The PDK used here is IHP SG13G2 with a modified .lib file: the timing, capacitance and power values were changed, while the .lef, .gds and wire RC files are unchanged. All results below are for the modified .lib, and differ from what the original PDK gives.

--- src/rtl/stage_mem_pkg.sv ---
// Shared types for the memory-access stage: FSM states, access sizes
// and the data-bus / write-back bundles.
package stage_mem_pkg;

   localparam int XLEN = 64;

   typedef enum logic [1:0] {
      IDLE,
      REQ,
      WAIT
   } mem_state_t;

   localparam logic [1:0] SZ_B = 2'd0;
   localparam logic [1:0] SZ_H = 2'd1;
   localparam logic [1:0] SZ_W = 2'd2;
   localparam logic [1:0] SZ_D = 2'd3;

   typedef struct packed {
      logic [XLEN-1:0] addr;
      logic            write;
      logic [7:0]      wstrb;
      logic [XLEN-1:0] wdata;
   } dbus_req;

   typedef struct packed {
      logic            valid;
      logic [XLEN-1:0] result;
      logic            misalign;
   } mem2wb;

   function automatic logic [7:0] size_mask(input logic [1:0] size);
      logic [7:0] m;
      unique case (size)
         SZ_B:    m = 8'h01;
         SZ_H:    m = 8'h03;
         SZ_W:    m = 8'h0f;
         default: m = 8'hff;
      endcase
      return m;
   endfunction

endpackage

--- src/rtl/stage_mem_align.sv ---
// Combinational lane logic: misalignment check on the incoming access,
// store lane shift/strobes and load shift/extension on the captured one.
module mem_align
   import stage_mem_pkg::*;
(
   input  logic [2:0]      chk_addr,
   input  logic [1:0]      chk_size,
   input  logic [2:0]      fmt_addr,
   input  logic [2:0]      fmt_funct3,
   input  logic            fmt_write,
   input  logic [XLEN-1:0] wdata,
   input  logic [XLEN-1:0] rdata,
   output logic            misalign,
   output logic [7:0]      lane_wstrb,
   output logic [XLEN-1:0] lane_wdata,
   output logic [XLEN-1:0] load_data
);

   logic [XLEN-1:0] shifted;
   logic            sx;

   always_comb begin
      unique case (chk_size)
         SZ_B:    misalign = 1'b0;
         SZ_H:    misalign = chk_addr[0];
         SZ_W:    misalign = |chk_addr[1:0];
         default: misalign = |chk_addr;
      endcase
   end

   assign lane_wdata = wdata << {fmt_addr, 3'b000};
   assign lane_wstrb = fmt_write ?
                       (size_mask(fmt_funct3[1:0]) << fmt_addr) : 8'h00;

   assign shifted = rdata >> {fmt_addr, 3'b000};
   assign sx      = ~fmt_funct3[2];

   always_comb begin
      unique case (fmt_funct3[1:0])
         SZ_B:    load_data = {{56{sx & shifted[7]}}, shifted[7:0]};
         SZ_H:    load_data = {{48{sx & shifted[15]}}, shifted[15:0]};
         SZ_W:    load_data = {{32{sx & shifted[31]}}, shifted[31:0]};
         default: load_data = shifted;
      endcase
   end

endmodule

--- src/rtl/stage_mem.sv ---
// Memory-access stage: one load/store per instruction over a valid/ready
// data bus, with a registered write-back result and back-pressure.
module stage_mem
   import stage_mem_pkg::*;
(
   input  logic            clk,
   input  logic            rst,
   input  logic            mem_flush,
   input  logic            in_valid,
   input  logic            in_mem_en,
   input  logic            in_mem_write,
   input  logic [2:0]      in_funct3,
   input  logic [XLEN-1:0] in_addr,
   input  logic [XLEN-1:0] in_wdata,
   input  logic [XLEN-1:0] in_alu_out,
   output logic            mem_ready,
   output logic            req_valid,
   input  logic            req_ready,
   output logic [XLEN-1:0] req_addr,
   output logic            req_write,
   output logic [7:0]      req_wstrb,
   output logic [XLEN-1:0] req_wdata,
   input  logic            resp_valid,
   input  logic [XLEN-1:0] resp_rdata,
   output logic            out_valid,
   output logic [XLEN-1:0] out_result,
   output logic            out_misalign
);

   mem_state_t      state_q, state_d;
   logic            kill_q, kill_d;
   logic            cap_en;
   logic [XLEN-1:0] cap_addr;
   logic [XLEN-1:0] cap_wdata;
   logic [2:0]      cap_funct3;
   logic            cap_write;
   mem2wb           wb_q, wb_d;
   dbus_req         req;

   logic            in_misalign;
   logic [7:0]      lane_wstrb;
   logic [XLEN-1:0] lane_wdata;
   logic [XLEN-1:0] load_data;

   mem_align u_align (
      .chk_addr   (in_addr[2:0]),
      .chk_size   (in_funct3[1:0]),
      .fmt_addr   (cap_addr[2:0]),
      .fmt_funct3 (cap_funct3),
      .fmt_write  (cap_write),
      .wdata      (cap_wdata),
      .rdata      (resp_rdata),
      .misalign   (in_misalign),
      .lane_wstrb (lane_wstrb),
      .lane_wdata (lane_wdata),
      .load_data  (load_data)
   );

   always_ff @(posedge clk or posedge rst) begin
      if (rst) begin
         state_q <= IDLE;
         kill_q  <= 1'b0;
      end else begin
         state_q <= state_d;
         kill_q  <= kill_d;
      end
   end

   always_comb begin
      state_d   = state_q;
      kill_d    = kill_q;
      mem_ready = 1'b1;
      req_valid = 1'b0;
      cap_en    = 1'b0;
      wb_d      = '0;
      unique case (state_q)
         IDLE: begin
            kill_d = 1'b0;
            if (in_valid && !mem_flush) begin
               if (!in_mem_en) begin
                  wb_d.valid  = 1'b1;
                  wb_d.result = in_alu_out;
               end else if (in_misalign) begin
                  wb_d.valid    = 1'b1;
                  wb_d.result   = in_addr;
                  wb_d.misalign = 1'b1;
               end else begin
                  mem_ready = 1'b0;
                  cap_en    = 1'b1;
                  state_d   = REQ;
               end
            end
         end
         REQ: begin
            mem_ready = 1'b0;
            req_valid = 1'b1;
            if (mem_flush) kill_d = 1'b1;
            if (req_ready) state_d = WAIT;
         end
         WAIT: begin
            mem_ready = resp_valid;
            if (mem_flush) kill_d = 1'b1;
            // A killed transaction still drains its response, then drops it.
            if (resp_valid) begin
               state_d = IDLE;
               kill_d  = 1'b0;
               if (!(kill_q || mem_flush)) begin
                  wb_d.valid  = 1'b1;
                  wb_d.result = cap_write ? '0 : load_data;
               end
            end
         end
         default: state_d = IDLE;
      endcase
   end

   always_ff @(posedge clk or posedge rst) begin
      if (rst) begin
         cap_addr   <= '0;
         cap_wdata  <= '0;
         cap_funct3 <= '0;
         cap_write  <= 1'b0;
      end else if (cap_en) begin
         cap_addr   <= in_addr;
         cap_wdata  <= in_wdata;
         cap_funct3 <= in_funct3;
         cap_write  <= in_mem_write;
      end
   end

   always_ff @(posedge clk or posedge rst) begin
      if (rst) wb_q <= '0;
      else     wb_q <= wb_d;
   end

   always_comb begin
      req       = '0;
      req.addr  = {cap_addr[XLEN-1:3], 3'b000};
      req.write = cap_write;
      req.wstrb = lane_wstrb;
      req.wdata = lane_wdata;
   end

   assign req_addr     = req.addr;
   assign req_write    = req.write;
   assign req_wstrb    = req.wstrb;
   assign req_wdata    = req.wdata;
   assign out_valid    = wb_q.valid;
   assign out_result   = wb_q.result;
   assign out_misalign = wb_q.misalign;

endmodule

--- config.mk ---
export PLATFORM = ihp-sg13g2
export DESIGN_NAME = stage_mem
export DESIGN_NICKNAME = d
export VERILOG_FILES = /design/src/rtl/stage_mem_pkg.sv /design/src/rtl/stage_mem_align.sv /design/src/rtl/stage_mem.sv
export SDC_FILE = /design/constraint.sdc
export NUM_CORES = 1
export LEC_CHECK = 0
export BUFFER_PORTS_ARGS = -buffer_cell sg13g2_buf_2
export CAP_MARGIN = 5
export CORE_MARGIN = 24
export CORE_UTILIZATION = 55
export CTS_CLUSTER_DIAMETER = 80
export DETAILED_ROUTE_END_ITERATION = 6
export LIB_FILES = /design/modified/sg13g2_stdcell_typ_1p20V_25C.lib
export PLACE_DENSITY = 0.86
export SYNTH_ARGS = -nofsm -noshare
export SYNTH_HDL_FRONTEND = slang
export SYNTH_HIERARCHICAL = 1
export SYNTH_SLANG_ARGS = --single-unit
--- constraint.sdc ---
create_clock -name clk -period 7.6 [get_ports clk]
set_input_delay 0.38 -clock clk [delete_from_list [all_inputs] [get_ports clk]]
set_output_delay 0.38 -clock clk [all_outputs]
set_load 0.03 [all_outputs]
--- ihp-sg13g2_excerpts/config.mk ---
# Some lines of ihp-sg13g2/config.mk
# A value set with ?= is a default, which the design's own settings replace.
export DONT_USE_CELLS += \
sg13g2_lgcp_1 \
sg13g2_sighold \
sg13g2_slgcp_1 \
sg13g2_dfrbp_2
export CORE_MARGIN ?= 17.5
export PLACE_DENSITY ?= 0.65
export MIN_ROUTING_LAYER    ?= Metal2
export MAX_ROUTING_LAYER    ?= Metal5
--- ihp-sg13g2_excerpts/tech.lef ---
# Some lines of ihp-sg13g2/lef/sg13g2_tech.lef
LAYER Metal2
  TYPE ROUTING ;
  DIRECTION VERTICAL ;
  PITCH 0.48 ;
  WIDTH 0.20 ;
END Metal2
LAYER Metal3
  TYPE ROUTING ;
  DIRECTION HORIZONTAL ;
  PITCH 0.42 ;
  WIDTH 0.20 ;
END Metal3
LAYER Metal4
  TYPE ROUTING ;
  DIRECTION VERTICAL ;
  PITCH 0.48 ;
  WIDTH 0.20 ;
END Metal4
LAYER Metal5
  TYPE ROUTING ;
  DIRECTION HORIZONTAL ;
  PITCH 0.42 ;
  WIDTH 0.20 ;
END Metal5
# Some lines of ihp-sg13g2/lef/sg13g2_stdcell.lef
SITE CoreSite
  CLASS CORE ;
  SIZE 0.48 BY 3.78 ;
END CoreSite
--- ihp-sg13g2_excerpts/setRC.tcl ---
# Some lines of ihp-sg13g2/setRC.tcl
# kohm/um and pF/um, for estimates until the routed wires are extracted.
set_layer_rc -layer Metal2 -resistance 2.53519E-03 -capacitance 1.69121E-04
set_layer_rc -layer Metal3 -resistance 1.54329E-03 -capacitance 1.82832E-04
set_layer_rc -layer Metal4 -resistance 6.31424E-04 -capacitance 1.66454E-04
set_layer_rc -layer Metal5 -resistance 6.84051E-04 -capacitance 8.57431E-05
set_wire_rc -signal -resistance 2.07259E-03 -capacitance 1.73072E-04
set_wire_rc -clock -resistance 2.48603E-03 -capacitance 1.44812E-04
--- ihp-sg13g2_excerpts/modified/cells.lib ---
/* modified .lib: these are not the original PDK's values */
/* An excerpt, not the whole library; the values are the modified ones that the flow read. Cells:
   for some kinds of gate, the type with the most total area after synthesis of the first run. It
   also covers part of the worst setup path after layout of the first run. Delay tables are given
   for some arcs of that path, cut to the rows and columns near its slews and loads. Of an arc's
   conditions, only those that set its delay on the path are kept. The other tables are samples, cut
   to their first index points. Other cells, attributes and tables are omitted. */
/* /design/modified/sg13g2_stdcell_typ_1p20V_25C.lib (modified) */
library (sg13g2_stdcell_typ_1p20V_25C) {
  delay_model : table_lookup;
  capacitive_load_unit (1,pf);
  leakage_power_unit : "1pW";
  time_unit : "1ns";
  voltage_unit : "1V";
  nom_voltage : 1.2;
  power_lut_template (POWER_7x7ds1) {
    variable_1 : input_transition_time;
    variable_2 : total_output_net_capacitance;
  }
  lu_table_template (TIMING_DELAY_7x7ds1) {
    variable_1 : input_net_transition;
    variable_2 : total_output_net_capacitance;
  }
  power_lut_template (passive_POWER_7x1ds1) {
    variable_1 : input_transition_time;
  }
  cell (sg13g2_a21oi_1) {
    area : 9.072;
    cell_leakage_power : 45.7908;
    pin (Y) {
      direction : "output";
      function : "!((A1*A2)+B1)";
      max_capacitance : 0.3;
      timing () {
        related_pin : "B1";
        timing_sense : negative_unate;
        timing_type : combinational;
        when : "(A1 * !A2)";
        cell_fall (TIMING_DELAY_7x7ds1) {
          index_1 ("0.174, 0.3294, 0.6408");
          index_2 ("0.001, 0.0234");
          values ( \
            "0.0812379, 0.226328", \
            "0.103023, 0.301864", \
            "0.131835, 0.412609" \
          );
        }
      }
    }
    pin (A1) {
      direction : "input";
      capacitance : 0.00430991;
      rise_capacitance : 0.00426987;
      fall_capacitance : 0.00434995;
    }
    pin (A2) {
      direction : "input";
      capacitance : 0.00436077;
      rise_capacitance : 0.00442702;
      fall_capacitance : 0.00429452;
    }
    pin (B1) {
      direction : "input";
      capacitance : 0.00411595;
      rise_capacitance : 0.00421678;
      fall_capacitance : 0.00401514;
    }
  }
  cell (sg13g2_and3_1) {
    area : 12.7008;
    cell_leakage_power : 58.6648;
    pin (X) {
      direction : "output";
      function : "(A*B*C)";
      max_capacitance : 0.3;
      timing () {
        related_pin : "A";
        timing_sense : positive_unate;
        timing_type : combinational;
        cell_rise (TIMING_DELAY_7x7ds1) {
          index_1 ("0.0186, 0.0966");
          index_2 ("0.001, 0.0234, 0.039");
          values ( \
            "0.0970924, 0.178749, 0.226229", \
            "0.131436, 0.213643, 0.261435" \
          );
        }
      }
    }
    pin (A) {
      direction : "input";
      capacitance : 0.00268786;
      rise_capacitance : 0.00268032;
      fall_capacitance : 0.0026954;
    }
    pin (B) {
      direction : "input";
      capacitance : 0.00266527;
      rise_capacitance : 0.00270992;
      fall_capacitance : 0.00262063;
    }
    pin (C) {
      direction : "input";
      capacitance : 0.00267383;
      rise_capacitance : 0.00273121;
      fall_capacitance : 0.00261645;
    }
  }
  cell (sg13g2_buf_1) {
    area : 7.2576;
    cell_leakage_power : 49.6426;
    pin (X) {
      direction : "output";
      function : "A";
      max_capacitance : 0.3;
      timing () {
        related_pin : "A";
        timing_sense : positive_unate;
        timing_type : combinational;
        cell_rise (TIMING_DELAY_7x7ds1) {
          index_1 ("0.0966, 0.174, 0.3294");
          index_2 ("0.0234, 0.039, 0.0648, 0.108, 0.18");
          values ( \
            "0.216381, 0.279669, 0.3838, 0.558285, 0.848505", \
            "0.24763, 0.310797, 0.415105, 0.589355, 0.880015", \
            "0.293921, 0.35697, 0.460806, 0.634852, 0.925231" \
          );
        }
      }
    }
    pin (A) {
      direction : "input";
      capacitance : 0.00269343;
      rise_capacitance : 0.00272835;
      fall_capacitance : 0.00265852;
    }
  }
  cell (sg13g2_buf_2) {
    area : 9.072;
    pin (X) {
      direction : "output";
      function : "A";
      max_capacitance : 0.6;
      timing () {
        related_pin : "A";
        timing_sense : positive_unate;
        timing_type : combinational;
        cell_fall (TIMING_DELAY_7x7ds1) {
          index_1 ("0.0186, 0.0966, 0.174");
          index_2 ("0.001, 0.0468");
          values ( \
            "0.0885192, 0.177724", \
            "0.141127, 0.232216", \
            "0.175714, 0.269565" \
          );
        }
      }
    }
    pin (A) {
      direction : "input";
      capacitance : 0.00311692;
      rise_capacitance : 0.00316897;
      fall_capacitance : 0.00306487;
    }
  }
  cell (sg13g2_dfrbpq_1) {
    area : 48.9888;
    cell_leakage_power : 224.627;
    pin (Q) {
      direction : "output";
      function : "IQ";
      max_capacitance : 0.3;
      timing () {
        related_pin : "CLK";
        timing_sense : non_unate;
        timing_type : rising_edge;
        cell_rise (TIMING_DELAY_7x7ds1) {
          index_1 ("0.0186, 0.0966");
          index_2 ("0.039, 0.0648");
          values ( \
            "0.336387, 0.427662", \
            "0.38498, 0.4758" \
          );
        }
      }
    }
    pin (CLK) {
      direction : "input";
      capacitance : 0.00326822;
      rise_capacitance : 0.00350383;
      fall_capacitance : 0.00299334;
      internal_power () {
        rise_power (passive_POWER_7x1ds1) {
          index_1 ("0.0186, 0.0966, 0.174");
          values ( \
            "0.0102735, 0.00991427, 0.00993882" \
          );
        }
      }
    }
    pin (D) {
      direction : "input";
      capacitance : 0.00167515;
      rise_capacitance : 0.00166325;
      fall_capacitance : 0.00168707;
    }
    pin (RESET_B) {
      direction : "input";
      capacitance : 0.00600226;
      rise_capacitance : 0.00601398;
      fall_capacitance : 0.00599249;
    }
    ff (IQ,IQN) {
      clear : "RESET_B'";
      clocked_on : "CLK";
      next_state : "D";
    }
  }
  cell (sg13g2_inv_1) {
    area : 5.4432;
    cell_leakage_power : 40.322;
    pin (Y) {
      direction : "output";
      function : "!(A)";
      max_capacitance : 0.3;
      timing () {
        related_pin : "A";
        timing_sense : negative_unate;
        timing_type : combinational;
        cell_rise (TIMING_DELAY_7x7ds1) {
          index_1 ("0.0186, 0.0966, 0.174");
          index_2 ("0.001, 0.0234");
          values ( \
            "0.0180969, 0.0747093", \
            "0.0350534, 0.112094", \
            "0.0435242, 0.141706" \
          );
        }
      }
    }
    pin (A) {
      direction : "input";
      capacitance : 0.00395708;
      rise_capacitance : 0.0040285;
      fall_capacitance : 0.00388568;
    }
  }
  cell (sg13g2_mux2_1) {
    area : 18.144;
    cell_leakage_power : 167.511;
    pin (X) {
      direction : "output";
      function : "(!S*A0)+(S*A1)";
      max_capacitance : 0.3;
      timing () {
        related_pin : "A0";
        timing_sense : positive_unate;
        timing_type : combinational;
        cell_fall (TIMING_DELAY_7x7ds1) {
          index_1 ("0.0966, 0.174, 0.3294");
          index_2 ("0.001, 0.0234");
          values ( \
            "0.188023, 0.298284", \
            "0.222973, 0.336545", \
            "0.275117, 0.396248" \
          );
        }
      }
      timing () {
        related_pin : "S";
        timing_sense : negative_unate;
        timing_type : combinational;
        when : "(A0 * !A1)";
        cell_fall (TIMING_DELAY_7x7ds1) {
          index_1 ("0.3294, 0.6408");
          index_2 ("0.001, 0.0234, 0.039");
          values ( \
            "0.326722, 0.423054, 0.476049", \
            "0.391889, 0.488256, 0.54139" \
          );
        }
      }
      internal_power () {
        related_pin : "S";
        rise_power (POWER_7x7ds1) {
          index_1 ("0.0186, 0.0966, 0.174");
          index_2 ("0.001, 0.0234, 0.039");
          values ( \
            "0.0150674, 0.0156992, 0.0157449", \
            "0.0149158, 0.0155156, 0.0156125", \
            "0.014864, 0.0153463, 0.0154485" \
          );
        }
      }
    }
    pin (A0) {
      direction : "input";
      capacitance : 0.00286397;
      rise_capacitance : 0.0029077;
      fall_capacitance : 0.00282022;
    }
    pin (A1) {
      direction : "input";
      capacitance : 0.00297115;
      rise_capacitance : 0.00301471;
      fall_capacitance : 0.00292759;
    }
    pin (S) {
      direction : "input";
      capacitance : 0.00520182;
      rise_capacitance : 0.00524949;
      fall_capacitance : 0.00515415;
    }
  }
  cell (sg13g2_nand2_1) {
    area : 7.2576;
    cell_leakage_power : 54.4346;
    pin (Y) {
      direction : "output";
      function : "!(A*B)";
      max_capacitance : 0.3;
      timing () {
        related_pin : "A";
        timing_sense : negative_unate;
        timing_type : combinational;
        cell_rise (TIMING_DELAY_7x7ds1) {
          index_1 ("0.0186, 0.0966, 0.174");
          index_2 ("0.001, 0.0234, 0.039");
          values ( \
            "0.0279431, 0.106838, 0.160018", \
            "0.0537579, 0.159301, 0.214378", \
            "0.0666405, 0.200869, 0.262524" \
          );
        }
      }
    }
    pin (A) {
      direction : "input";
      capacitance : 0.00305909;
      rise_capacitance : 0.0031033;
      fall_capacitance : 0.00301487;
    }
    pin (B) {
      direction : "input";
      capacitance : 0.00315681;
      rise_capacitance : 0.00328179;
      fall_capacitance : 0.00303181;
    }
  }
  cell (sg13g2_nor2_1) {
    area : 7.2576;
    cell_leakage_power : 55.5587;
    pin (Y) {
      direction : "output";
      function : "!(A+B)";
      max_capacitance : 0.3;
      timing () {
        related_pin : "B";
        timing_sense : negative_unate;
        timing_type : combinational;
        cell_rise (TIMING_DELAY_7x7ds1) {
          index_1 ("0.0186, 0.0966");
          index_2 ("0.001, 0.0234");
          values ( \
            "0.0513934, 0.243432", \
            "0.0845615, 0.294623" \
          );
        }
      }
    }
    pin (A) {
      direction : "input";
      capacitance : 0.00392248;
      rise_capacitance : 0.00388571;
      fall_capacitance : 0.00395924;
    }
    pin (B) {
      direction : "input";
      capacitance : 0.00376559;
      rise_capacitance : 0.00386067;
      fall_capacitance : 0.00367049;
    }
  }
  cell (sg13g2_o21ai_1) {
    area : 9.072;
    cell_leakage_power : 63.32;
    pin (Y) {
      direction : "output";
      function : "!((A1+A2)*B1)";
      max_capacitance : 0.3;
      timing () {
        related_pin : "A1";
        timing_sense : negative_unate;
        timing_type : combinational;
        cell_rise (TIMING_DELAY_7x7ds1) {
          index_1 ("0.0186, 0.0966, 0.174");
          index_2 ("0.001, 0.0234");
          values ( \
            "0.0661731, 0.221391", \
            "0.0943948, 0.253472", \
            "0.112745, 0.280927" \
          );
        }
      }
      internal_power () {
        related_pin : "B1";
        rise_power (POWER_7x7ds1) {
          index_1 ("0.0186, 0.0966, 0.174");
          index_2 ("0.001, 0.0234, 0.039");
          values ( \
            "0.00265826, 0.00346437, 0.0034524", \
            "0.00241752, 0.00309389, 0.00315506", \
            "0.00265026, 0.00286683, 0.00308086" \
          );
        }
      }
    }
    pin (A1) {
      direction : "input";
      capacitance : 0.00364127;
      rise_capacitance : 0.00374131;
      fall_capacitance : 0.00354123;
    }
    pin (A2) {
      direction : "input";
      capacitance : 0.00360785;
      rise_capacitance : 0.00380974;
      fall_capacitance : 0.00340595;
    }
    pin (B1) {
      direction : "input";
      capacitance : 0.0034664;
      rise_capacitance : 0.00356359;
      fall_capacitance : 0.00336921;
    }
  }
  cell (sg13g2_or2_1) {
    area : 9.072;
    cell_leakage_power : 78.1286;
    pin (X) {
      direction : "output";
      function : "(A+B)";
      max_capacitance : 0.3;
      timing () {
        related_pin : "A";
        timing_sense : positive_unate;
        timing_type : combinational;
        cell_rise (TIMING_DELAY_7x7ds1) {
          index_1 ("0.0186, 0.0966");
          index_2 ("0.001, 0.0234");
          values ( \
            "0.0817317, 0.177394", \
            "0.135619, 0.232041" \
          );
        }
      }
    }
    pin (A) {
      direction : "input";
      capacitance : 0.00239469;
      rise_capacitance : 0.00238552;
      fall_capacitance : 0.00240384;
    }
    pin (B) {
      direction : "input";
      capacitance : 0.00222821;
      rise_capacitance : 0.00227849;
      fall_capacitance : 0.00217791;
    }
  }
  cell (sg13g2_tielo) {
    area : 7.2576;
    cell_leakage_power : 21.9822;
    pin (L_LO) {
      direction : "output";
      function : "0";
    }
  }
}
(results with the modified .lib)
Cells and area after synthesis of the first run, for the excerpt's cell types:

Instances and area
* dfrbpq_1: number 201, area of all instances 9846.7 um^2
* mux2_1: number 218, area of all instances 3955.4 um^2
* o21ai_1: number 127, area of all instances 1152.1 um^2
* buf_1: number 135, area of all instances 979.8 um^2
* a21oi_1: number 90, area of all instances 816.5 um^2
* nand2_1: number 97, area of all instances 704.0 um^2
* and3_1: number 53, area of all instances 673.1 um^2
* buf_2: number 28, area of all instances 254.0 um^2
* nor2_1: number 27, area of all instances 196.0 um^2
* or2_1: number 12, area of all instances 108.9 um^2
* inv_1: number 13, area of all instances 70.8 um^2
* tielo: number 1, area of all instances 7.3 um^2
* other types (19): number 305, area of all instances 4274.8 um^2
* all cells: number 1307, area of all instances 23039.3 um^2

Cell delays on the worst setup path of the routed design of the first run:

Loads are pin plus wire capacitance. Wire resistance can move a delay away from a plain table lookup.

* kind: reg2out
* launch clock arrival: 0.4938 ns

Arcs
* dfrbpq_1: timing arc CLK -> Q, edges rise -> rise, input wire delay 0.0000 ns, input slew 0.0432 ns, fanout 8, load capacitance 0.0476 pF, arc delay 0.3819 ns, arrival at the output 0.8757 ns
* buf_1: timing arc A -> X, edges rise -> rise, input wire delay 0.0006 ns, input slew 0.2509 ns, fanout 8, load capacitance 0.0422 pF, arc delay 0.3462 ns, arrival at the output 1.2225 ns
* buf_1: timing arc A -> X, edges rise -> rise, input wire delay 0.0008 ns, input slew 0.2576 ns, fanout 5, load capacitance 0.0346 pF, arc delay 0.3173 ns, arrival at the output 1.5406 ns
* buf_1: timing arc A -> X, edges rise -> rise, input wire delay 0.0008 ns, input slew 0.2140 ns, fanout 7, load capacitance 0.0394 pF, arc delay 0.3240 ns, arrival at the output 1.8654 ns
* buf_1: timing arc A -> X, edges rise -> rise, input wire delay 0.0005 ns, input slew 0.2410 ns, fanout 8, load capacitance 0.0786 pF, arc delay 0.4885 ns, arrival at the output 2.3544 ns
* mux2_1: timing arc S -> X, edges rise -> fall, input wire delay 0.0022 ns, input slew 0.4689 ns, fanout 2, load capacitance 0.0103 pF, arc delay 0.3957 ns, arrival at the output 2.7522 ns
* nor2_1: timing arc B -> Y, edges fall -> rise, input wire delay 0.0001 ns, input slew 0.0839 ns, fanout 1, load capacitance 0.0123 pF, arc delay 0.1834 ns, arrival at the output 2.9357 ns
* a21oi_1: timing arc B1 -> Y, edges rise -> fall, input wire delay 0.0003 ns, input slew 0.1978 ns, fanout 2, load capacitance 0.0119 pF, arc delay 0.1590 ns, arrival at the output 3.0950 ns
* mux2_1: timing arc A0 -> X, edges fall -> fall, input wire delay 0.0002 ns, input slew 0.1915 ns, fanout 1, load capacitance 0.0065 pF, arc delay 0.2569 ns, arrival at the output 3.3520 ns
* buf_2: timing arc A -> X, edges fall -> fall, input wire delay 0.0001 ns, input slew 0.0711 ns, fanout 1, load capacitance 0.0359 pF, arc delay 0.1923 ns, arrival at the output 3.5444 ns

* data arrival time: 3.5451 ns
* required time: 7.2200 ns
* setup slack: 3.6749 ns

(results with the modified .lib)
==> results.json, run 1 <==
{
  "rsz_0062_raised_after_global_routing": "false",
  "io_buffers": 468,
  "ys.warnings.count": 4,
  "relative_slew_slack": 0.654,
  "seq_area_frac_synth": 0.427,
  "dr_total_vias": 12700,
  "netlist_area_um2": 23000,
  "vias_per_cell": 6.95,
  "ctsHtreeMaxLevel": 2,
  "top_post_synthesis_cells_by_area": "dfrbpq_1 (43%), mux2_1 (17%), mux4_1 (5.1%), o21ai_1 (5.0%), buf_1 (4.3%)",
  "detailedRoute.firstPassIterationCount": 5,
  "avgRoutedWirePerCell_um": 39.3,
  "syn_inst": 1307,
  "clock_transition_at_the_registers_of_the_reported_paths_ps": 40,
  "netlist-cell-type-count": 31,
  "max-clock-path-buffers": 3,
  "critPathKind": "flop to primary output",
  "clkLatencyLatePin_ps": 500,
  "areaGrowthSynthToFinish_pct": 23.4,
  "floorplan.initialDensity": 0.562,
  "finish.net_count": 2089,
  "power.ir.vdd_worst_mv": 4.87,
  "layout_commonest_cell": "buf_2",
  "final-instance-count-excl-fill": 1826,
  "fin_util": 0.694,
  "drc": 0,
  "grt_use_total": 0.141,
  "min_from": "in_wdata[28]",
  "antenna_violations_before_repair": 0,
  "num-fill-cells": 1835,
  "insertedDiodeCount": 0,
  "yosys.area.top_type_share": 0.427,
  "min-delay-path-class": "input pin to flop",
  "setup-tns-final_ps": 0,
  "design.portCount": 472,
  "timing.rr.start": "cap_addr[0]",
  "cts_inserted_buffers": 31,
  "grt_max_degree": 9,
  "tap-cell-count": 0,
  "global_route_wire_length_before_repair_mm": 102,
  "setup_viol": 0,
  "postCtsSetupRepairBufs": 0,
  "hold_buffers": 0,
  "drt-initial-drc-count": 1192,
  "cp_common_cell": "buf_1",
  "outcome": "completed",
  "worst_hold_endpoint": "cap_wdata[28]",
  "drv_fanout": 0,
  "timing.rr.end": "out_result[46]",
  "crit_required_ps": 7220,
  "cts.sink_count": 201,
  "syn_area_per_cell_um2": 17.6,
  "max_clock_freq_mhz": 255,
  "critical-path-slowest-cell": "buf_1",
  "total_leakage_power_uw": 0.434,
  "period_minus_slack_ps": 3930,
  "worst_r2r_path_depth": 11,
  "dieArea_um2": 63800,
  "ys.flop_type": "dfrbpq_1",
  "die-height_um": 253,
  "whs_path_depth": 2,
  "layout-drive-gt1-share": 0.291,
  "final_max_slew_viol_count": 0,
  "worst-endpoint-arrival_ps": 3550,
  "clockRootBuffer": "buf_8",
  "r2r_setup_slack_ps": 3740,
  "peak_per_stage_delay_on_the_critical_path_ps": 490,
  "end_kind": "primary output",
  "number_of_global_route_vias_before_repair": 12200,
  "placement_rows": 53,
  "final.setup_skew_ps": 9.76,
  "worst-slew-pin-transition_ps": 867,
  "count_of_nets_left_with_antenna_violations_after_detail_routing": 0,
  "wirelength_mm": 71.7,
  "grt_overflow_total": 0,
  "final_hold_viol_count": 0,
  "synth-seq-cells": 201,
  "critPathMaxFanout": 8,
  "startpoint_type": "flop",
  "hpwl_mm": 60.1,
  "layout_common_cells": "buf_2 (469), mux2_1 (218), dfrbpq_1 (201)",
  "cts_tree": "done",
  "dp.cells": 1789,
  "gpl.final_weighted_congestion": 0.644,
  "synth.largest_area_cell": "dfrbpq_1",
  "cts-resized-gates": 0,
  "cellPowerDensity_nw_per_um2": 167,
  "final.period_utilization": 0.516,
  "die-width_um": 253,
  "max-cap-violations": 0,
  "core_box_area_um2": 41000,
  "cp_cell_sequence": "buf_1 -> buf_1 -> buf_1 -> buf_1 -> mux2_1 -> nor2_1 -> a21oi_1 -> mux2_1 -> buf_2"
}
[stage by stage]
step	total power [µW]	cell area (µm²)	worst slack, ps	hold slack, ps
after floorplan	3200	23100	3260	393
after global placement	3660	27000	4020	409
after detailed placement	3700	27000	3820	424
after CTS	4710	28400	3710	117
after global routing	4890	28400	3460	106
final	4740	28400	3670	156
[how the worst max path moves through the flow]
| stage | end | cells after the start | startpoint | slack (ps) |
|---|---|---|---|---|
| 2_1_floorplan | cap_addr[0] | 1 | rst | 3260 |
| 3_3_place_gp | out_result[46] | 11 | cap_addr[0] | 4020 |
| 3_5_place_dp | out_result[46] | 11 | cap_addr[0] | 3820 |
| 4_1_cts | req_wdata[56] | 9 | cap_addr[0] | 3710 |
| 5_1_grt | out_result[46] | 12 | cap_addr[2] | 3460 |
| 6_report | req_wdata[56] | 9 | cap_addr[0] | 3670 |
[synthesized netlist by cell type, types with 6 or more instances]
| cell | n |
|---|---|
| mux2_1 | 218 |
| dfrbpq_1 | 201 |
| buf_1 | 135 |
| o21ai_1 | 127 |
| nand2_1 | 97 |
| a21oi_1 | 90 |
| nand4_1 | 64 |
| and2_1 | 53 |
| and3_1 | 53 |
| a22oi_1 | 46 |
| mux4_1 | 31 |
| buf_2 | 28 |
| nand3_1 | 28 |
| nor2_1 | 27 |
| nand2_2 | 18 |
| buf_8 | 14 |
| inv_1 | 13 |
| or2_1 | 12 |
| nor3_1 | 9 |
| a21o_1 | 8 |
| buf_4 | 8 |
| nand2b_1 | 7 |
| nor2b_1 | 6 |
[logic make-up (layout without fill, tap and decap cells)]
group / after synthesis / count (layout) / share of synthesized area
and+or+nand+nor: 380 / 380 / 0.156
buffers and inverters: 199 / 716 / 0.0780
muxes: 251 / 251 / 0.225
DFF: 201 / 201 / 0.427
other: 1 / 3 / 0.000315
AOI/OAI and AO/OA: 275 / 275 / 0.114
[worst max-delay path: cells and delay by family, from the launching register on]
kind / cells / cell delay (ps)
compound gates: 1 / 160
buf+inv: 5 / 1670
flops: 1 / 380
mux: 2 / 660
simple gates: 1 / 180
[cell type report]
cell class                 count  area, µm²  share of cell area
multi-input combinational    906      11400               0.401
clock inverter                 3       21.8            0.000766
clock buffer                  34       1400              0.0491
timing repair buffer         666       5680               0.200
inverter                      13       70.8             0.00249
tie                            3       21.8            0.000766
sequential                   201       9850               0.346
[power by group]
group          total [µW]  internal, µW  switching, µW
Combinational        2000           976           1020
Sequential           1730          1600            130
Clock                1020           659            357
[sequential cells by signal, summed over array words and instances, names as in the netlist]
register      count
state_q           2
cap_wdata        64
cap_addr         64
out_misalign      1
out_valid         1
cap_funct3        3
kill_q            1
req_write         1
out_result       64
[layer usage]
layer | track usage | routed length (µm) | vias to the layer above | share of wire
Metal3 | 0.218 | 31600 | 715 | 0.44
Metal4 | 0.00336 | 4520 | 12 | 0.063
Metal1 | - | - | 5891 | -
Metal5 | 0 | 79 | - | 0.0011
Metal2 | 0.359 | 35500 | 6065 | 0.50
Power figures use the tool's default switching activity.
==> inputs of run 2 (changes only) <==
--- a/config.mk
+++ b/config.mk
@@ -8,11 +8,11 @@
 export BUFFER_PORTS_ARGS = -buffer_cell sg13g2_buf_2
 export CAP_MARGIN = 5
 export CORE_MARGIN = 24
-export CORE_UTILIZATION = 55
+export CORE_UTILIZATION = 53
 export CTS_CLUSTER_DIAMETER = 80
 export DETAILED_ROUTE_END_ITERATION = 6
 export LIB_FILES = /design/modified/sg13g2_stdcell_typ_1p20V_25C.lib
-export PLACE_DENSITY = 0.86
+export PLACE_DENSITY = 0.83
 export SYNTH_ARGS = -nofsm -noshare
 export SYNTH_HDL_FRONTEND = slang
 export SYNTH_HIERARCHICAL = 1
==> constraint.sdc (replaced) <==
create_clock -name clk -period 3.89 [get_ports clk]
set_input_delay 0.1945 -clock clk [delete_from_list [all_inputs] [get_ports clk]]
set_output_delay 0.1945 -clock clk [all_outputs]
set_load 0.03 [all_outputs]
(results with the modified .lib)
==> run 2 against run 1 <==
Die area rose by 3.1%. First-iteration DRC count rose by 33%. Combinational power rose by 100%. Power rose by 100%. Count of clock-buffer cells in the layout rose by 2. Non-clock buffer count rose by 156. Worst setup slack got worse by 3400 ps. Critical path type unchanged. Register-to-register slack got worse by 3000 ps. Core utilization rose by 3.5 points. Routed wire length rose by 14%. Sequential share of layout area fell by 2.9 points.
==> results.json, run 2 (synthesis gave the netlist of run 1 again) <==
{
  "outcome": "completed",
  "postCtsSetupRepairBufs": 0,
  "clockRootBuffer": "buf_8",
  "period_minus_slack_ps": 3590,
  "relative_slew_slack": 0.747,
  "drv_fanout": 0,
  "fin_hold_ws_ps": 12.7,
  "fin_ws_ps": 297,
  "report.power.total_uw": 9540,
  "min-delay-path-class": "input pin to flop",
  "die-height_um": 257,
  "max_clock_freq_mhz": 278,
  "dr_total_vias": 14000,
  "grt_max_degree": 9,
  "final_hold_viol_count": 0,
  "hpwl_mm": 61.7,
  "layout-drive-gt1-share": 0.273,
  "critical-path-slowest-cell": "buf_1",
  "areaGrowthSynthToFinish_pct": 34.6,
  "critPathKind": "flop to primary output",
  "multi_input_comb_area_um2": 11400,
  "tap-cell-count": 0,
  "finish.net_count": 2246,
  "dieArea_um2": 65800,
  "grt_use_total": 0.155,
  "gpl.final_weighted_congestion": 0.639,
  "vias_per_cell": 7.05,
  "clock_transition_at_the_registers_of_the_reported_paths_ps": 40,
  "cts.sink_count": 201,
  "avgRoutedWirePerCell_um": 41.2,
  "setup_viol": 0,
  "worst-slew-pin-transition_ps": 635,
  "floorplan.initialDensity": 0.542,
  "placement_rows": 54,
  "power.ir.vdd_worst_mv": 6.15,
  "dp_worst_setup_slack_ps": 762,
  "ctsHtreeMaxLevel": 2,
  "critPathMaxFanout": 8,
  "worst-endpoint-arrival_ps": 3400,
  "cts_tree": "done",
  "cts_inserted_buffers": 32,
  "number_of_global_route_vias_before_repair": 13100,
  "finalInstanceArea_um2": 31000,
  "end_kind": "primary output",
  "wirelength_mm": 81.8,
  "insertedDiodeCount": 0,
  "max-clock-path-buffers": 3,
  "seq_area_um2": 9850,
  "antenna_violations_before_repair": 0,
  "final.period_utilization": 0.924,
  "die-width_um": 257,
  "design.portCount": 472,
  "crit_required_ps": 3700,
  "final_max_slew_viol_count": 0,
  "drt-initial-drc-count": 1589,
  "drc": 0,
  "global_route_wire_length_before_repair_mm": 113,
  "rsz_0062_raised_after_global_routing": "false",
  "layout_common_cells": "buf_2 (477), mux2_1 (218), dfrbpq_1 (201)",
  "setup-tns-final_ps": 0,
  "peak_per_stage_delay_on_the_critical_path_ps": 340,
  "startpoint_type": "flop",
  "clkLatencyLatePin_ps": 510,
  "io_buffers": 468,
  "layout_commonest_cell": "buf_2",
  "max-cap-violations": 0,
  "core_box_area_um2": 42500,
  "final.setup_skew_ps": 7.26,
  "grt_overflow_total": 0,
  "postPlaceCellArea_um2": 27100,
  "num-fill-cells": 1743,
  "cellPowerDensity_nw_per_um2": 308,
  "cp_common_cell": "buf_1",
  "count_of_nets_left_with_antenna_violations_after_detail_routing": 0,
  "detailedRoute.firstPassIterationCount": 5,
  "total_leakage_power_uw": 0.440,
  "cp_cell_sequence": "buf_1 -> inv_1 -> buf_1 -> buf_1 -> buf_1 -> buf_1 -> a21oi_1 -> a21oi_1 -> mux2_1 -> buf_2"
}
## run 2: cell count changes in the layout (fill, tap and decap cells not counted), sizes merged
| cell | change |
|---|---|
| inv | -1 |
| buf | +6 |
| dlygate4sd3 | +152 |
## run 2: power breakdown
part           total, µW  switching [µW]  internal (µW)
Combinational       4060            2060           2000
Clock               2070             733           1330
Sequential          3410             284           3120
Total               9540            3080           6450
## run 2: layout make-up
type | instances | share of cell area
multi-input cells | 906 | 0.367
tie cells | 3 | 0.000702
flip-flops and latches | 201 | 0.318
clock buffers | 36 | 0.0468
clock inverters | 2 | 0.000585
inverters | 13 | 0.00234
repair buffers | 822 | 0.265
## run 2: timing repair
item,CTS,global route
endpoints found under the setup margin,0,5
hold buffers,147,5
hold endpoints to repair,150,5
resized for setup,0,2
## run 2: final timing paths
path                       slack [ps]        endpoint  cells after the start            from
max reg2reg                       730  out_result[37]                      9     cap_addr[0]
min                                10  out_result[21]                      3  in_alu_out[21]
min reg2reg                       430          kill_q                      2          kill_q
max in group asynchronous        2460    cap_addr[33]                      5             rst
max                               300   req_wdata[60]                     10     cap_addr[0]
min in group asynchronous         260  out_result[62]                      3             rst
## run 2: routing by layer
metal	up-vias	GRT usage	wire (µm)
Metal4	19	0.0175	8140
Metal1	6201	-	-
Metal5	-	0	111
Metal2	6723	0.397	39600
Metal3	1045	0.225	33900
## run 2: metrics by stage
step	utilization	cells
finish	0.729	1983
global route	0.729	1983
CTS	0.727	1978
detailed placement	0.636	1793
global placement	0.636	1793
floorplan	-	1309
## run 2: critical path, delay by kind of cell (launching register included)
family	cells	cell delay (ps)
buf+inv	7	1850
mux	1	220
compound gates	2	500
flops	1	320
==> inputs of run 3 (changes only) <==
--- a/config.mk
+++ b/config.mk
@@ -11,6 +11,7 @@
 export CORE_UTILIZATION = 53
 export CTS_CLUSTER_DIAMETER = 80
 export DETAILED_ROUTE_END_ITERATION = 6
+export GPL_TIMING_DRIVEN = 0
 export LIB_FILES = /design/modified/sg13g2_stdcell_typ_1p20V_25C.lib
 export PLACE_DENSITY = 0.83
 export SYNTH_ARGS = -nofsm -noshare
(results with the modified .lib)
==> run 3 against run 2 <==
The run now ends with DRC, hold timing unresolved. Combinational power increased by 10%. Clock skew increased by 16 ps. Sequential power about the same. Largest cell class unchanged. Largest power group unchanged.
==> results.json, run 3 (synthesis gave the netlist of run 1 again) <==
{
  "outcome": "complete, but fails checks",
  "violations": "DRC, hold timing",
  "antenna_violations_before_repair": 0,
  "gpl.final_weighted_congestion": 0.631,
  "final.setup_skew_ps": 23.6,
  "vias_per_cell": 7.12,
  "seq_pwr_share": 0.342,
  "max-clock-path-buffers": 3,
  "max_clock_freq_mhz": 263,
  "worst-endpoint-arrival_ps": 3600,
  "max-cap-violations": 0,
  "design.portCount": 472,
  "timing.rr.start": "cap_addr[1]",
  "min-delay-path-class": "input pin to flop",
  "switching_part_of_the_total": 0.330,
  "worst_path_bufs_invs": 8,
  "dp.cells": 1931,
  "fin_hold_ws_ps": -0.493,
  "cts_tree": "done",
  "final-instance-count-excl-fill": 2105,
  "cp_cell_sequence": "buf_4 -> buf_2 -> buf_1 -> buf_2 -> buf_1 -> buf_2 -> buf_1 -> nand2_2 -> o21ai_1 -> buf_2",
  "crit_required_ps": 3700,
  "number_of_global_route_vias_before_repair": 14000,
  "drc": 13,
  "detailroute.wirelength.metal3_mm": 37.9,
  "placement_rows": 54,
  "p_clk_frac": 0.205,
  "routed_metal4_length_mm": 10.4,
  "crit_family": "buffers and inverters",
  "worst_r2r_path_depth": 13,
  "cts_inserted_buffers": 32,
  "dr_total_vias": 15000,
  "layout_commonest_cell": "buf_2",
  "die-width_um": 257,
  "grt_max_degree": 9,
  "final.period_utilization": 0.977,
  "critical_path_depth": 10,
  "cts.sink_count": 201,
  "finalInstanceArea_um2": 32100,
  "drt-initial-drc-count": 1750,
  "layout-drive-gt1-share": 0.283,
  "worst-slew-pin-transition_ps": 881,
  "critPathMaxFanout": 8,
  "areaGrowthSynthToFinish_pct": 39.5,
  "total_leakage_power_uw": 0.419,
  "count_of_nets_left_with_antenna_violations_after_detail_routing": 0,
  "timing.rr.end": "out_result[21]",
  "startpoint_type": "flop",
  "period_minus_slack_ps": 3800,
  "clock_transition_at_the_registers_of_the_reported_paths_ps": 40,
  "cellPowerDensity_nw_per_um2": 308,
  "io_buffers": 467,
  "dieArea_um2": 65800,
  "worst_hold_endpoint": "out_result[23]",
  "drv_fanout": 0,
  "grt_overflow_total": 0,
  "finish.net_count": 2369,
  "avgRoutedWirePerCell_um": 42.4,
  "insertedDiodeCount": 0,
  "wl_metal2_mm": 40.0,
  "min_from": "in_alu_out[23]",
  "combPwrFrac": 0.454,
  "detailedRoute.firstPassIterationCount": 7,
  "die-height_um": 257,
  "global_route_wire_length_before_repair_mm": 124,
  "end_kind": "primary output",
  "cellInternalPower_uw": 6620,
  "critical-path-slowest-cell": "buf_1",
  "clkLatencyLatePin_ps": 530,
  "power.ir.vdd_worst_mv": 9.70,
  "final_hold_viol_count": 1,
  "grt_use_total": 0.172,
  "rsz_0062_raised_after_global_routing": "false",
  "postPlaceCellArea_um2": 28400,
  "floorplan.initialDensity": 0.542,
  "setup_viol": 0,
  "core_box_area_um2": 42500,
  "wirelength_mm": 89.2,
  "cp_common_cell": "buf_2",
  "tap-cell-count": 0,
  "ctsHtreeMaxLevel": 2,
  "hpwl_mm": 69.3,
  "final_max_slew_viol_count": 0,
  "relative_slew_slack": 0.649,
  "whs_path_depth": 3,
  "peak_per_stage_delay_on_the_critical_path_ps": 460,
  "total_switching_power_uw": 3260,
  "clockRootBuffer": "buf_8",
  "critPathKind": "flop to primary output",
  "r2r_setup_slack_ps": 510,
  "layout_common_cells": "buf_2 (504), buf_1 (279), mux2_1 (218)"
}
run 3: cell types whose count changed in the layout (fill, tap and decap cells not counted), moves of 2 or more:
cell           delta
inv_4             +2
buf_1            +84
buf_4            +11
buf_2            +27
buf_8            +15
dlygate4sd3_1    -16
run 3: metal layers:
| metal | global-route usage | part of all wire |
|---|---|---|
| Metal2 | 0.420 | 0.45 |
| Metal5 | 0.00253 | 0.0098 |
| Metal4 | 0.0276 | 0.12 |
| Metal3 | 0.258 | 0.42 |
run 3: final cells by class:
class / instances / area, µm²
Tie cell: 3 / 21.8
Timing Repair Buffer: 759 / 7640
Inverter: 13 / 72.6
Clock buffer: 34 / 1400
Sequential cell: 201 / 9850
Fill cell: 1697 / 10400
Buffer: 186 / 1730
Multi-Input combinational cell: 906 / 11400
Clock inverter: 3 / 32.7
run 3: stage by stage:
stage / hold WS, ps / worst slack [ps] / setup TNS, ps / total power, µW / util
after floorplan: 314 / 1550 / 0 / 6230 / -
after global placement: 408 / 732 / 0 / 7420 / 0.642
after detailed placement: 426 / -49.1 / -487 / 7630 / 0.668
after CTS: 0.0167 / 31.6 / 0 / 9730 / 0.755
after global routing: 1.36 / 5.21 / 0 / 10100 / 0.756
final: -0.493 / 90.8 / 0 / 9880 / 0.756
run 3: worst min-delay path: cells and delay by family:
family,cells,cell delay (ps)
AOI/OAI and AO/OA,2,190
buffers and inverters,1,90
run 3: worst max-delay path by stage:
stage                           start       endpoint  slack (ps)
after detailed placement  cap_addr[0]  req_wdata[55]         -50
after global placement            rst   cap_addr[35]         730
after CTS                 cap_addr[0]  req_wdata[19]          30
after floorplan                   rst    cap_addr[0]        1550
after global routing      cap_addr[0]  req_wdata[62]           5
final                     cap_addr[1]  req_wdata[43]          90
run 3: power by group through the flow:
stage,registers [µW],clock network (µW),logic [µW]
final,3380,2020,4480
after global routing,3410,2080,4650
after CTS,3360,2010,4350
after detailed placement,3390,0,4230
after global placement,3400,0,4020
after floorplan,3340,0,2890
run 3: repair_timing:
action,4_1_cts,5_1_grt
gates resized for setup,9,6
endpoints found under the setup margin,39,35
hold endpoints to repair,139,0
hold buffers,136,0
pin swaps,1,0
setup buffers,1,0
